`config.mk`:
```
export PLATFORM = ihp-sg13g2
export DESIGN_NAME = alu_cmd_serializer
export DESIGN_NICKNAME = d
export VERILOG_FILES = /design/src/rtl/alu_cmd_serializer.sv
export SDC_FILE = /design/constraint.sdc
export NUM_CORES = 1
export LEC_CHECK = 0
export BUFFER_PORTS_ARGS = -buffer_cell sg13g2_buf_2
export CELL_PAD_IN_SITES_DETAIL_PLACEMENT = 0
export CELL_PAD_IN_SITES_GLOBAL_PLACEMENT = 1
export CORE_MARGIN = 17
export CORE_UTILIZATION = 47
export DETAILED_ROUTE_END_ITERATION = 8
export PLACE_DENSITY_LB_ADDON = 0.2
export SLEW_MARGIN = 20
export SYNTH_ARGS = -nofsm -noshare
export SYNTH_HDL_FRONTEND = slang
export SYNTH_SLANG_ARGS = --single-unit
export TNS_END_PERCENT = 30
```
`constraint.sdc`:
```
create_clock -name clk -period 3 [get_ports clk]
set_clock_uncertainty 0.1 [all_clocks]
set_input_delay 0.3 -clock clk [delete_from_list [all_inputs] [get_ports clk]]
set_output_delay 0.3 -clock clk [all_outputs]
set_load 0.01 [all_outputs]
```
`src/rtl/alu_cmd_serializer.sv`:
```
// Serial transmitter for ALU commands: accepts {A, B, op} and shifts out up to eight DATA frames
// followed by a CTL frame carrying the opcode and CRC4, one bit per clock on sin.
module alu_cmd_serializer #(
    parameter int unsigned IFG = 1
) (
    input  logic        clk,
    input  logic        rst,
    input  logic        req,
    input  logic [31:0] A,
    input  logic [31:0] B,
    input  logic [2:0]  op,
    input  logic [3:0]  data_cnt,
    input  logic        crc_inj,
    output logic        ready,
    output logic        sin,
    output logic        busy,
    output logic        done
);

    typedef enum logic [1:0] {StIdle, StSend, StGap, StDone} state_e;

    state_e      state_q;
    logic [63:0] data_q;
    logic [2:0]  op_q;
    logic [3:0]  crc_q;
    logic [3:0]  cnt_q;
    logic [3:0]  frame_q;
    logic [3:0]  bit_q;
    logic [3:0]  gap_q;
    logic        ctl_q;
    logic        ready_q;
    logic        sin_q;
    logic        busy_q;
    logic        done_q;

    logic [3:0]  cnt_clamp;
    logic [3:0]  crc_calc;
    logic [7:0]  byte_sel;
    logic [7:0]  payload;
    logic [10:0] frame_bits;

    // CRC4, poly x^4+x+1, init 0, message MSB first.
    function automatic logic [3:0] crc4(input logic [67:0] msg);
        logic [3:0] c;
        logic       fb;
        c = 4'b0000;
        for (int i = 67; i >= 0; i--) begin
            fb = msg[i] ^ c[3];
            c  = {c[2:0], 1'b0} ^ (fb ? 4'b0011 : 4'b0000);
        end
        return c;
    endfunction

    always_comb begin
        cnt_clamp = (data_cnt > 4'd8) ? 4'd8 : data_cnt;
        crc_calc  = crc4({B, A, 1'b1, op}) ^ {4{crc_inj}};
        byte_sel  = 8'h00;
        unique case (frame_q[2:0])
            3'd0: byte_sel = data_q[63:56];
            3'd1: byte_sel = data_q[55:48];
            3'd2: byte_sel = data_q[47:40];
            3'd3: byte_sel = data_q[39:32];
            3'd4: byte_sel = data_q[31:24];
            3'd5: byte_sel = data_q[23:16];
            3'd6: byte_sel = data_q[15:8];
            3'd7: byte_sel = data_q[7:0];
            default: byte_sel = 8'h00;
        endcase
        payload    = ctl_q ? {1'b0, op_q, crc_q} : byte_sel;
        frame_bits = {1'b0, ctl_q, payload, 1'b1};
    end

    always_ff @(posedge clk) begin
        if (rst) begin
            state_q <= StIdle;
            data_q  <= '0;
            op_q    <= '0;
            crc_q   <= '0;
            cnt_q   <= '0;
            frame_q <= '0;
            bit_q   <= '0;
            gap_q   <= '0;
            ctl_q   <= 1'b0;
            ready_q <= 1'b1;
            sin_q   <= 1'b1;
            busy_q  <= 1'b0;
            done_q  <= 1'b0;
        end else begin
            unique case (state_q)
                StIdle: begin
                    if (req && ready_q) begin
                        data_q  <= {B, A};
                        op_q    <= op;
                        crc_q   <= crc_calc;
                        cnt_q   <= cnt_clamp;
                        frame_q <= '0;
                        ctl_q   <= (cnt_clamp == 4'd0);
                        bit_q   <= '0;
                        sin_q   <= 1'b0;
                        busy_q  <= 1'b1;
                        ready_q <= 1'b0;
                        state_q <= StSend;
                    end
                end
                StSend: begin
                    // bit_q is the index of the bit currently on the line.
                    if (bit_q != 4'd10) begin
                        bit_q <= bit_q + 4'd1;
                        sin_q <= frame_bits[4'd9 - bit_q];
                    end else if (ctl_q) begin
                        state_q <= StDone;
                        sin_q   <= 1'b1;
                        busy_q  <= 1'b0;
                        done_q  <= 1'b1;
                    end else begin
                        frame_q <= frame_q + 4'd1;
                        ctl_q   <= ((frame_q + 4'd1) == cnt_q);
                        bit_q   <= '0;
                        if (IFG == 0) begin
                            sin_q <= 1'b0;
                        end else begin
                            state_q <= StGap;
                            gap_q   <= '0;
                            sin_q   <= 1'b1;
                        end
                    end
                end
                StGap: begin
                    if (gap_q == 4'(IFG - 1)) begin
                        state_q <= StSend;
                        sin_q   <= 1'b0;
                    end else begin
                        gap_q <= gap_q + 4'd1;
                    end
                end
                StDone: begin
                    state_q <= StIdle;
                    done_q  <= 1'b0;
                    ready_q <= 1'b1;
                end
                default: state_q <= StIdle;
            endcase
        end
    end

    assign ready = ready_q;
    assign sin   = sin_q;
    assign busy  = busy_q;
    assign done  = done_q;

endmodule

```
After elaboration in Yosys (flattened, before gate mapping)
Index checks and enable logic that the tools add are counted.
{"block": "totals", "ff_bits": 94, "output_inout_bits": 4}
{"block": "classes", "n_addsub": 4, "order_cmp": 2, "n_eq_ne": 19, "n_mux": 104, "bitwise": 134, "n_reduce_logical": 20}
{"operator": "XOR 4 x 2 -> 4 bit", "count": 66}
{"operator": "two-way mux 2 bit", "count": 71}
{"operator": "case mux 8 bit (8 select lines)", "count": 1}
{"operator": "XOR 1 bit", "count": 64}
{"operator": "two-way mux 4 bit", "count": 8}
{"operator": "case mux 4 bit (2 select lines)", "count": 3}
{"operator": "AND reduction 3 bit", "count": 5}
{"operator": "two-way mux 1 bit", "count": 13}
{"operator": "adder 4 x 1 -> 4 bit, second input constant", "count": 3}
{"operator": "== test 3 bit, second input constant", "count": 4}
{"operator": "!= test 2 bit, second input constant", "count": 6}
{"operator": "AND reduction 4 bit", "count": 3}
{"operator": "logical NOT 4 bit", "count": 2}
{"operator": "two-way mux 8 bit", "count": 1}
{"operator": "case mux 1 bit (2 select lines)", "count": 4}
{"operator": "case mux 2 bit (4 select lines)", "count": 1}
{"operator": "nonzero test 2 bit", "count": 4}
{"operator": "== test 3 x 2 -> 1 bit, second input constant", "count": 2}
{"operator": "less-than comparator 4 x 5 -> 1 bit, second input constant", "count": 1}
{"operator": "binary-select mux 1 bit (select 4 bit)", "count": 1}
{"operator": "== test 2 bit, second input constant", "count": 2}
{"operator": "== test 4 bit", "count": 1}
{"operator": "greater-than comparator 4 bit, second input constant", "count": 1}
{"operator": "!= test 4 bit, second input constant", "count": 1}
{"operator": "other kinds (13)", "count": 15}

Depth between registers and ports, before layout
Gate-level depths: netlist (run 1).
{"block": "depth", "ltp_word": 199, "depth_mapped": 13, "depth_no_buf": 13}

Worst setup path after synthesis (run 1)
No wires, ideal clock.
{"block": "synth_path", "path_kind": "input port to flip-flop", "start": "input port B[20]", "end": "register crc_q[1]", "setup_time_ps": 124, "t_arrival_ps": 2179, "required_time_ps": 2776, "slack_ps": 597, "path_stages": 13, "path_cell_list": "xnor2_1 xnor2_1 xor2_1 xor2_1 xnor2_1 xnor2_1 xor2_1 xor2_1 xnor2_1 xnor2_1 xnor2_1 nand2_2 a21oi_2"}
{"block": "synth_via", "elab_chain_len": 96}
{"element": "from (decl)", "line": "10", "rtl": "input logic [31:0] B,"}
{"element": "XOR 1 bit *", "line": "48", "rtl": "fb = msg[i] ^ c[3];"}
{"element": "two-way mux 2 bit *", "line": "49", "rtl": "c = {c[2:0], 1'b0} ^ (fb ? 4'b0011 : 4'b0000);"}
{"element": "XOR 4 x 2 -> 4 bit * (3 in series)", "line": "49"}
{"element": "XOR 1 bit or XOR 4 x 2 -> 4 bit (tied branches)", "line": "48, 49"}
{"element": "two-way mux 2 bit or XOR 1 bit (tied branches)", "line": "49, 48"}
{"element": "XOR 4 x 2 -> 4 bit * (3 in series)", "line": "49"}
{"element": "XOR 1 bit or XOR 4 x 2 -> 4 bit (tied branches)", "line": "48, 49"}
{"element": "two-way mux 2 bit or XOR 1 bit (tied branches)", "line": "49, 48"}
{"element": "(+70 left out)"}
{"element": "XOR 4 x 2 -> 4 bit * (3 in series)", "line": "49"}
{"element": "XOR 1 bit or XOR 4 x 2 -> 4 bit (tied branches)", "line": "48, 49"}
{"element": "two-way mux 2 bit or XOR 1 bit (tied branches)", "line": "49, 48"}
{"element": "XOR 4 x 2 -> 4 bit * (4 in series)", "line": "49"}
{"element": "XOR 1 bit or XOR 4 x 2 -> 4 bit (tied branches)", "line": "48, 49"}
{"element": "two-way mux 2 bit or XOR 1 bit (tied branches)", "line": "49, 48"}
{"element": "XOR 4 x 2 -> 4 bit * (2 in series)", "line": "49"}
{"element": "XOR 4 bit *", "line": "56", "rtl": "crc_calc = crc4({B, A, 1'b1, op}) ^ {4{crc_inj}};"}
{"element": "to (signal assigned)", "line": "94", "rtl": "crc_q <= crc_calc;"}
{"element": "to (decl)", "line": "25", "rtl": "logic [3:0] crc_q;"}
Every way passes the cells marked *; elsewhere a longest branch is shown, timed or not.
A chain may end at the register's enable or synchronous reset.

Final worst setup path (run 1)
{"block": "layout_path", "start": "input port B[30]", "end": "register crc_q[1]"}
{"block": "layout_via", "elab_chain_len": 113}
{"element": "XOR 1 bit *", "line": "48"}
{"element": "two-way mux 2 bit *", "line": "49"}
{"element": "XOR 3 x 2 -> 3 bit *", "line": "49"}
{"element": "XOR 4 x 2 -> 4 bit * (2 in series)", "line": "49"}
{"element": "XOR 1 bit", "line": "48"}
{"element": "two-way mux 2 bit", "line": "49"}
{"element": "XOR 4 x 2 -> 4 bit * (3 in series)", "line": "49"}
{"element": "XOR 1 bit", "line": "48"}
{"element": "(+90 left out)"}
{"element": "two-way mux 2 bit", "line": "49"}
{"element": "XOR 4 x 2 -> 4 bit * (3 in series)", "line": "49"}
{"element": "two-way mux 2 bit", "line": "49"}
{"element": "XOR 4 x 2 -> 4 bit * (3 in series)", "line": "49"}
{"element": "XOR 1 bit", "line": "48"}
{"element": "two-way mux 2 bit", "line": "49"}
{"element": "XOR 4 x 2 -> 4 bit *", "line": "49"}
{"element": "XOR 4 bit *", "line": "56"}
Marked as above.

==> impl_metrics.yaml, run 1 <==
min_path:
  hp-class: "primary input to register"
critical_path:
  critPathRequiredTime_ps: 3080
  path_delay_family: "XOR/XNOR gates"
  crit_buf_inv: 1
  crit_top_cell: "xnor2_1"
  arrival_ps: 2600
  cp_slowest_cell: "xor2_1"
  worstSetupPathType: "primary input to register"
  endpoint: "crc_q[1]"
  reg2reg_depth: 11
  crit_start: "B[30]"
  worstPathMaxFanout: 4
  slowest_delay_ps: 310
  r2r_slack_ps: 1070
  critical_path.cell_chain: "buf_2 > xor2_1 > xnor2_1 > xnor2_1 > xor2_1 > xnor2_1 > xnor2_1 > xor2_1 > xor2_1 > xnor2_1 > xnor2_1 > xnor2_1 > nand2_2 > a21oi_2"
  cp-end-kind: "register"
  start_kind: "primary input"
  r2r-end: "sin"
  path_depth: 14
  r2r-start: "frame_q[2]"
finish:
  drive_above_1_share: 0.108
  n_antenna_cell: 0
  fill_cells: 1257
  syn2layout_area_growth_pct: 20.4
  final_nets: 972
synth:
  synth_flop_cell: "dfrbpq_1"
  synth_compound_area_frac: 0.127
  synth_comb_area_leader: "XOR/XNOR gates"
  yosys_warnings: 1
  synth.most_common_cell: "nand2_1"
  synth_area_per_cell_um2: 15.5
  netlist.area_leader.share: 0.427
  ys_seq_elements: 94
  yosysTopAreaCell: "dfrbpq_1"
  ys_types: 27
  synthMuxAreaShare: 0.0343
  synth_area_leaders: "dfrbpq_1 43%, xnor2_1 17%, nand2_1 10%, a21oi_1 7.9%, xor2_1 3.4%"
  synth_xor_area_frac: 0.200
  synth_cells: 697
  ys_seq_area_frac: 0.427
  synth_area_mm2: 0.0108
  synth_commonest_cells: "156 x nand2_1, 124 x xnor2_1, 94 x a21oi_1, 94 x dfrbpq_1, 43 x buf_1"
  synth-simple-area-share: 0.175
timing:
  tightest_slew_ps: 521
  drv_fanout: 1
  slew_headroom: 0.792
  fin_ws_ps: 478
  finalSetupViolCount: 0
  whs_ps: 73.8
  fin_tns_setup_ps: 0
  slew_viol_final: 0
  fmax_mhz: 397
  finalHoldViolCount: 0
  fin_crit_sh: 0.841
  rsz0062_at_grt: "false"
  finalCriticalPeriod_ps: 2520
clocking:
  hold_buffers: 0
  clockBufferDepth: 2
  clkTransAtPathRegs_ps: 30
  cts_resized: 0
  htree_levels: 4
  clk-insertion-delay-late_ps: 300
  cts_tree: "built"
  postCtsSetupRepairBufs: 0
  cts_made_buffers: 17
  cts_root_buffer: "buf_8"
  cts_sinks: 94
pwr:
  ir_drop_mv: 22.3
  cellLeakagePower_nw: 638
  power_density_mw_per_mm2: 471
floorplanning:
  initial_core_util: 0.484
  core_area_mm2: 0.0223
  die_y_um: 186
  row_count: 39
  dieArea_mm2: 0.0344
  die_x_um: 186
  pin_count: 79
  nWellTaps: 0
route:
  vias: 5132
  route.metal3.wl_mm: 9.68
  drtIter0Drc: 272
  firstDrtPassIters: 5
  wl_metal2_mm: 12.9
  drc_errors: 0
  drtAntennaViolNets: 0
  wl_mm: 23.3
  via_per_inst: 5.72
  route.metal4.wl_um: 690
  routedWlPerCell_um: 26.0
global_routing:
  antenna_found_initial: 0
  first_global_vias: 5396
  grt_overflow: 0
  grt_max_degree: 17
  grt_use_total: 0.0941
  grt_pass1_wl_mm: 36.2
outcome:
  violations: "fanout limit"
  status: "complete, but fails checks"
placement:
  hpwl_mm: 19.6
  dp_worst_setup_slack_ps: 202
  io_buffers: 78
  gp_congestion: 0.493
job:
  cap_violations: 0
==> where the power goes <==
group / total, mW / switching (mW) / internal, mW
Sequential: 1.86 / 0.0363 / 1.82
Clock: 1.18 / 0.375 / 0.800
Combinational: 3.09 / 1.58 / 1.50
==> kinds of logic (layout without fill, tap and decap cells) <==
logic type | Yosys count | after routing
compound gates | 143 | 143
buf+inv | 53 | 160
other cells | 1 | 94
flops | 94 | 94
xor+xnor | 149 | 149
mux | 16 | 16
simple gates | 241 | 241
==> worst min-delay path by stage <==
stage                          start         end  slack, ps  depth (start not counted)
after detailed placement  data_q[21]  data_q[21]        190                          2
final                            rst  data_q[47]         70                          2
after global placement    data_q[21]  data_q[21]        190                          2
after floorplan             crc_q[2]    crc_q[2]        170                          2
after CTS                        rst  data_q[47]         60                          2
after global routing             rst  data_q[47]         60                          2
==> registers in the layout (all words and copies together), names as in the netlist <==
| signal | count |
|---|---|
| ready | 1 |
| ctl_q | 1 |
| bit_q | 4 |
| crc_q | 4 |
| sin | 1 |
| data_q | 64 |
| state_q | 2 |
| gap_q | 4 |
| busy | 1 |
| frame_q | 4 |
| done | 1 |
| op_q | 3 |
| cnt_q | 4 |
==> cell type report <==
| type | count | area, µm² | area share |
|---|---|---|---|
| clock buffers | 17 | 749 | 0.0577 |
| clock inverters | 2 | 10.9 | 0.000838 |
| inverters | 9 | 49.0 | 0.00377 |
| multi-input cells | 549 | 5790 | 0.446 |
| flip-flops and latches | 94 | 4600 | 0.355 |
| tie cells | 94 | 682 | 0.0525 |
| repair buffers | 132 | 1100 | 0.0846 |
==> routing by layer <==
metal | part of all wire | GRT usage
Metal2 | 0.55 | 0.244
Metal4 | 0.030 | 0.00155
Metal5 | 0.0019 | 0
Metal3 | 0.41 | 0.142
==> per-stage QoR <==
| step | cell area, µm² | instances | power [mW] | util |
|---|---|---|---|---|
| finish | 13000 | 897 | 6.12 | 0.583 |
| global route | 13000 | 897 | 6.45 | 0.583 |
| CTS | 13000 | 897 | 6.13 | 0.583 |
| detailed placement | 12200 | 878 | 4.94 | 0.549 |
| global placement | 12200 | 878 | 4.85 | 0.549 |
| floorplan | 11500 | 790 | 4.52 | - |
==> worst register-to-register path: stages, from the launching register on <==
cell and delay (ps):
dfrbpq_1 170, buf_1 180, buf_1 290, mux2_1 240
a221oi_1 140, a21oi_1 60, o21ai_1 130, nand3_1 130
a21oi_1 110, nor2_1 50, o21ai_1 110, nand3_1 90
==> placed cells by master, fill, tap and decap left out, types with 8 or more instances in the layout <==
master	Yosys	routed
a21oi_1	94	94
xor2_1	25	25
a221oi_1	8	8
nand3_1	9	9
tiehi	1	94
nor2_1	29	29
o21ai_1	24	24
dfrbpq_1	94	94
mux2_1	12	12
buf_16	0	16
nor3_1	12	12
nor2b_1	9	9
xnor2_1	124	124
buf_2	0	78
nand2_1	156	156
buf_1	43	54
a22oi_1	16	16
inv_1	9	11
(Power assumes the default switching activity.)
==> inputs of run 2 (changes only) <==
--- a/config.mk
+++ b/config.mk
@@ -9,7 +9,7 @@
 export CELL_PAD_IN_SITES_DETAIL_PLACEMENT = 0
 export CELL_PAD_IN_SITES_GLOBAL_PLACEMENT = 1
 export CORE_MARGIN = 17
-export CORE_UTILIZATION = 47
+export CORE_UTILIZATION = 42
 export DETAILED_ROUTE_END_ITERATION = 8
 export PLACE_DENSITY_LB_ADDON = 0.2
 export SLEW_MARGIN = 20
==> constraint.sdc (replaced) <==
create_clock -name clk -period 2.3 [get_ports clk]
set_clock_uncertainty 0.1 [all_clocks]
set_input_delay 0.23 -clock clk [delete_from_list [all_inputs] [get_ports clk]]
set_output_delay 0.23 -clock clk [all_outputs]
set_load 0.01 [all_outputs]
==> run 2 against run 1 <==
Flip-flop and latch count did not move. Die area grew 9.7%. Worst hold slack worse by 58 ps. Critical endpoint is now crc_q[2]. Register-to-register slack got worse by 650 ps. First-iteration DRC count up 22%. The run still ends with fanout limit unresolved. Sequential share of layout area is 1.4 points lower. Global-route usage decreased by 0.60 points.
==> impl_metrics.yaml, run 2 (synthesis gave the netlist of run 1 again) <==
outcome:
  status: "complete, but fails checks"
  violations: "fanout limit"
critical_path:
  critPathRequiredTime_ps: 2370
  arrival_ps: 2260
  worstPathMaxFanout: 3
  start_kind: "primary input"
  worstSetupPathType: "primary input to register"
  cp-end-kind: "register"
finish:
  regMostFlops: "data_q"
  largest_reg_flops: 64
  drive_above_1_share: 0.116
  layout_common_cells: "156 x nand2_1, 124 x xnor2_1, 95 x buf_1"
  final_nets: 1032
  layout_commonest_cell: "nand2_1"
  n_antenna_cell: 0
  syn2layout_area_growth_pct: 25.2
timing:
  finalHoldViolCount: 0
  fmax_mhz: 458
  drv_fanout: 1
  tightest_slew_ps: 287
  whs_ps: 15.6
  slew_headroom: 0.886
  fin_crit_sh: 0.950
  finalCriticalPeriod_ps: 2180
  fin_ws_ps: 115
  finalSetupViolCount: 0
  slew_viol_final: 0
floorplanning:
  die_y_um: 194
  initial_core_util: 0.436
  dieArea_mm2: 0.0377
  pin_count: 79
  die_x_um: 194
  nWellTaps: 0
  row_count: 41
  core_area_mm2: 0.0248
route:
  via_per_inst: 5.54
  drc_errors: 0
  wl_mm: 24.2
  routedWlPerCell_um: 25.3
  vias: 5298
  firstDrtPassIters: 4
  drtAntennaViolNets: 0
  drtIter0Drc: 331
global_routing:
  grt_max_degree: 17
  first_global_vias: 5594
  grtUsagemetal2: 0.219
  grt_overflow: 0
  antenna_found_initial: 0
  grt_use_total: 0.0881
  grt_use_metal3: 0.138
  grt_pass1_wl_mm: 37.0
  grt-busiest-layer: "Metal2"
  grtUsagemetal4: 0.00437
clocking:
  htree_levels: 4
  clockBufferDepth: 2
  cts_made_buffers: 17
  cts_sinks: 94
  clk-insertion-delay-late_ps: 300
  cts_tree: "built"
  cts_root_buffer: "buf_8"
  clkTransAtPathRegs_ps: 30
pwr:
  power_density_mw_per_mm2: 612
  cellLeakagePower_nw: 760
  ir_drop_mv: 15.4
placement:
  dp_worst_setup_slack_ps: -234
  io_buffers: 78
  hpwl_mm: 20.3
  gp_congestion: 0.510
min_path:
  hp-class: "primary input to register"
job:
  cap_violations: 0
run 2: path summary, 6_finish.rpt:
path	from	end	slack (ps)	cells after the start
hold reg to reg	data_q[56]	data_q[56]	200	2
hold / removal	A[30]	data_q[30]	20	3
setup / recovery	B[26]	crc_q[2]	120	16
setup reg to reg	frame_q[0]	sin	420	12
run 2: area by class of cell:
cell class,count,area (µm²)
clock buffer,17,749
inverter,9,49.0
multi-input combinational,549,5800
tie,94,682
sequential,94,4600
fill,1455,11300
clock inverter,2,10.9
timing repair buffer,192,1610
run 2: power by group:
part	internal, mW	total, mW	switching, mW
combinational	2.24	4.31	2.06
sequential	2.38	2.42	0.0476
clock	1.04	1.54	0.498
run 2: stage by stage:
stage	std cells	power [mW]	setup TNS (ps)	instance area (µm²)	utilization
finish	957	8.27	0	13500	0.545
global route	957	8.68	-29.8	13500	0.545
CTS	948	8.22	0	13400	0.542
detailed placement	923	6.65	-739	12600	0.508
global placement	923	6.57	-328	12600	0.508
floorplan	790	5.80	0	11500	-
run 2: what timing repair did:
| item | in CTS | in global routing |
|---|---|---|
| resized for setup | 0 | 1 |
| hold endpoints to repair | 7 | 0 |
| endpoints found under the setup margin | 0 | 2 |
| setup buffers | 0 | 9 |
| hold buffers | 6 | 0 |
run 2: metal layers:
metal   part of all wire  wire [µm]
Metal2              0.53      12800
Metal3              0.43      10400
Metal4             0.044       1060
Metal5           0.00083         20
run 2: critical path, cell delays in order:
cell and delay (ps):
buf_2 60, xnor2_1 120, xnor2_1 200, xor2_1 160
buf_2 110, xnor2_1 160, xnor2_1 140, xnor2_1 170
buf_1 120, xnor2_1 100, xnor2_1 140, buf_1 110
xor2_1 160, xnor2_1 120, nand2_1 80, a21oi_2 70
==> inputs of run 3 (changes only) <==
--- a/config.mk
+++ b/config.mk
@@ -9,7 +9,8 @@
 export CELL_PAD_IN_SITES_DETAIL_PLACEMENT = 0
 export CELL_PAD_IN_SITES_GLOBAL_PLACEMENT = 1
 export CORE_MARGIN = 17
-export CORE_UTILIZATION = 42
+export CORE_UTILIZATION = 43
+export CTS_BUF_LIST = sg13g2_buf_4
 export DETAILED_ROUTE_END_ITERATION = 8
 export PLACE_DENSITY_LB_ADDON = 0.2
 export SLEW_MARGIN = 20
==> run 3 against run 2 <==
Critical path type unchanged. Setup slack got worse by 58 ps. First-iteration DRC count is 3.6% higher. Register-to-register slack is essentially flat. The run still ends with fanout limit unresolved. Die area down 1.9%. Sequential power hardly changed. Final cell count rose by 4.0%. Flip-flop and latch count did not move. Non-clock buffer count up 38. Highest routed layer unchanged.
==> impl_metrics.yaml, run 3 (synthesis gave the netlist of run 1 again) <==
finish:
  fill_cells: 1441
  fin_util: 0.559
  layout_commonest_cell: "nand2_1"
  syn2layout_area_growth_pct: 26.8
  drive_above_1_share: 0.112
  layout_common_cells: "156 x nand2_1, 124 x xnor2_1, 94 x a21oi_1, 94 x dfrbpq_1, 94 x tiehi"
  final_area_mm2: 0.0137
  regMostFlops: "data_q"
  largest_reg_flops: 64
  n_antenna_cell: 0
  final_nets: 1070
route:
  wl_metal2_mm: 13.3
  drc_errors: 0
  via_per_inst: 5.53
  firstDrtPassIters: 4
  route.metal4.wl_um: 676
  drtIter0Drc: 343
  routedWlPerCell_um: 24.6
  drtAntennaViolNets: 0
  vias: 5507
  route.metal3.wl_mm: 10.5
  wl_mm: 24.5
critical_path:
  critical_path.cell_chain: "dlygate4sd3_1 > xnor2_1 > xnor2_1 > buf_1 > xnor2_1 > xnor2_1 > xnor2_1 > xor2_1 > xor2_1 > xnor2_1 > buf_1 > buf_1 > xnor2_1 > nand2_1 > a21oi_1"
  crit_buf_inv: 4
  crit_top_cell: "xnor2_1"
  start_kind: "primary input"
  worstPathMaxFanout: 2
  critPathRequiredTime_ps: 2380
  arrival_ps: 2330
  cp_slowest_cell: "dlygate4sd3_1"
  worstSetupPathType: "primary input to register"
  cp-end-kind: "register"
  path_delay_family: "XOR/XNOR gates"
  slowest_delay_ps: 390
timing:
  whs_ps: 18.4
  tightest_slew_ps: 434
  slew_headroom: 0.827
  slew_viol_final: 0
  fin_crit_sh: 0.975
  fin_tns_setup_ps: 0
  finalSetupViolCount: 0
  finalCriticalPeriod_ps: 2240
  finalHoldViolCount: 0
  fmax_mhz: 446
  drv_fanout: 1
placement:
  hpwl_mm: 20.1
  postPlaceCellArea_mm2: 0.0126
  io_buffers: 78
  gp_congestion: 0.517
global_routing:
  grt_overflow: 0
  first_global_vias: 5706
  grt_use_total: 0.0894
  grt_max_degree: 17
  grt_pass1_wl_mm: 37.2
  antenna_found_initial: 0
pwr:
  finalPower_mw: 7.60
  cellLeakagePower_nw: 727
  power_density_mw_per_mm2: 555
  ir_drop_mv: 32.4
min_path:
  hp-class: "primary input to register"
clocking:
  cts_sinks: 94
  clockBufferDepth: 2
  clk-insertion-delay-late_ps: 310
  cts_made_buffers: 17
  htree_levels: 4
  cts_root_buffer: "buf_4"
  clkTransAtPathRegs_ps: 50
  cts_tree: "built"
outcome:
  violations: "fanout limit"
  status: "complete, but fails checks"
floorplanning:
  dieArea_mm2: 0.0370
  nWellTaps: 0
  die_x_um: 192
  die_y_um: 192
  pin_count: 79
  row_count: 41
  core_area_mm2: 0.0245
  initial_core_util: 0.441
job:
  cap_violations: 0
-- run 3: cell types whose count changed in the layout (fill, tap and decap cells not counted) --
cell,delta
buf_4,+18
a21oi_2,-1
dlygate4sd2_1,+2
buf_16,-16
buf_1,-6
dlygate4sd3_1,+41
a21oi_1,+1
buf_2,-1
-- run 3: final timing paths --
kind	from	to	slack, ps	depth (start not counted)
worst max-delay path	B[23]	crc_q[0]	60	15
worst min-delay path	A[0]	data_q[0]	20	3
worst max register to register	frame_q[1]	sin	420	11
worst min register to register	data_q[61]	data_q[61]	210	2
-- run 3: repair_timing --
| action | CTS | global route |
|---|---|---|
| endpoints found under the hold margin | 23 | 26 |
| setup buffers | 0 | 12 |
| endpoints found under the setup margin | 0 | 4 |
| resized for setup | 0 | 2 |
| hold buffers | 23 | 26 |
-- run 3: tightest hold or removal path: stages --
cell and delay, ps:
buf_2 70, nand2_1 40, a21oi_1 50
-- run 3: final cells by class --
class	count	area [µm²]	share of cell area
clock buffer	17	247	0.0180
multi-input combinational	549	5790	0.423
tie	94	682	0.0499
clock inverter	2	10.9	0.000796
inverter	9	49.0	0.00358
timing repair buffer	230	2300	0.168
sequential	94	4600	0.337
-- run 3: per-stage QoR --
step | worst slack, ps | std cells
2_1_floorplan | 0.110 | 790
3_3_place_gp | -112 | 918
3_5_place_dp | -248 | 918
4_1_cts | 39.1 | 960
5_1_grt | -55.2 | 995
6_report | 57.1 | 995
-- run 3: per-layer routing --
metal / up-vias / track usage / part of all wire
Metal1: 2899 / - / -
Metal2: 2499 / 0.225 / 0.54
Metal3: 107 / 0.140 / 0.43
Metal4: 2 / 0.00216 / 0.028
Metal5: - / 0 / 0.0012
-- run 3: report_power, final --
| group | total, mW | switching, mW | internal, mW |
|---|---|---|---|
| clock network | 0.633 | 0.360 | 0.272 |
| registers | 2.41 | 0.0476 | 2.37 |
| logic | 4.55 | 2.18 | 2.37 |
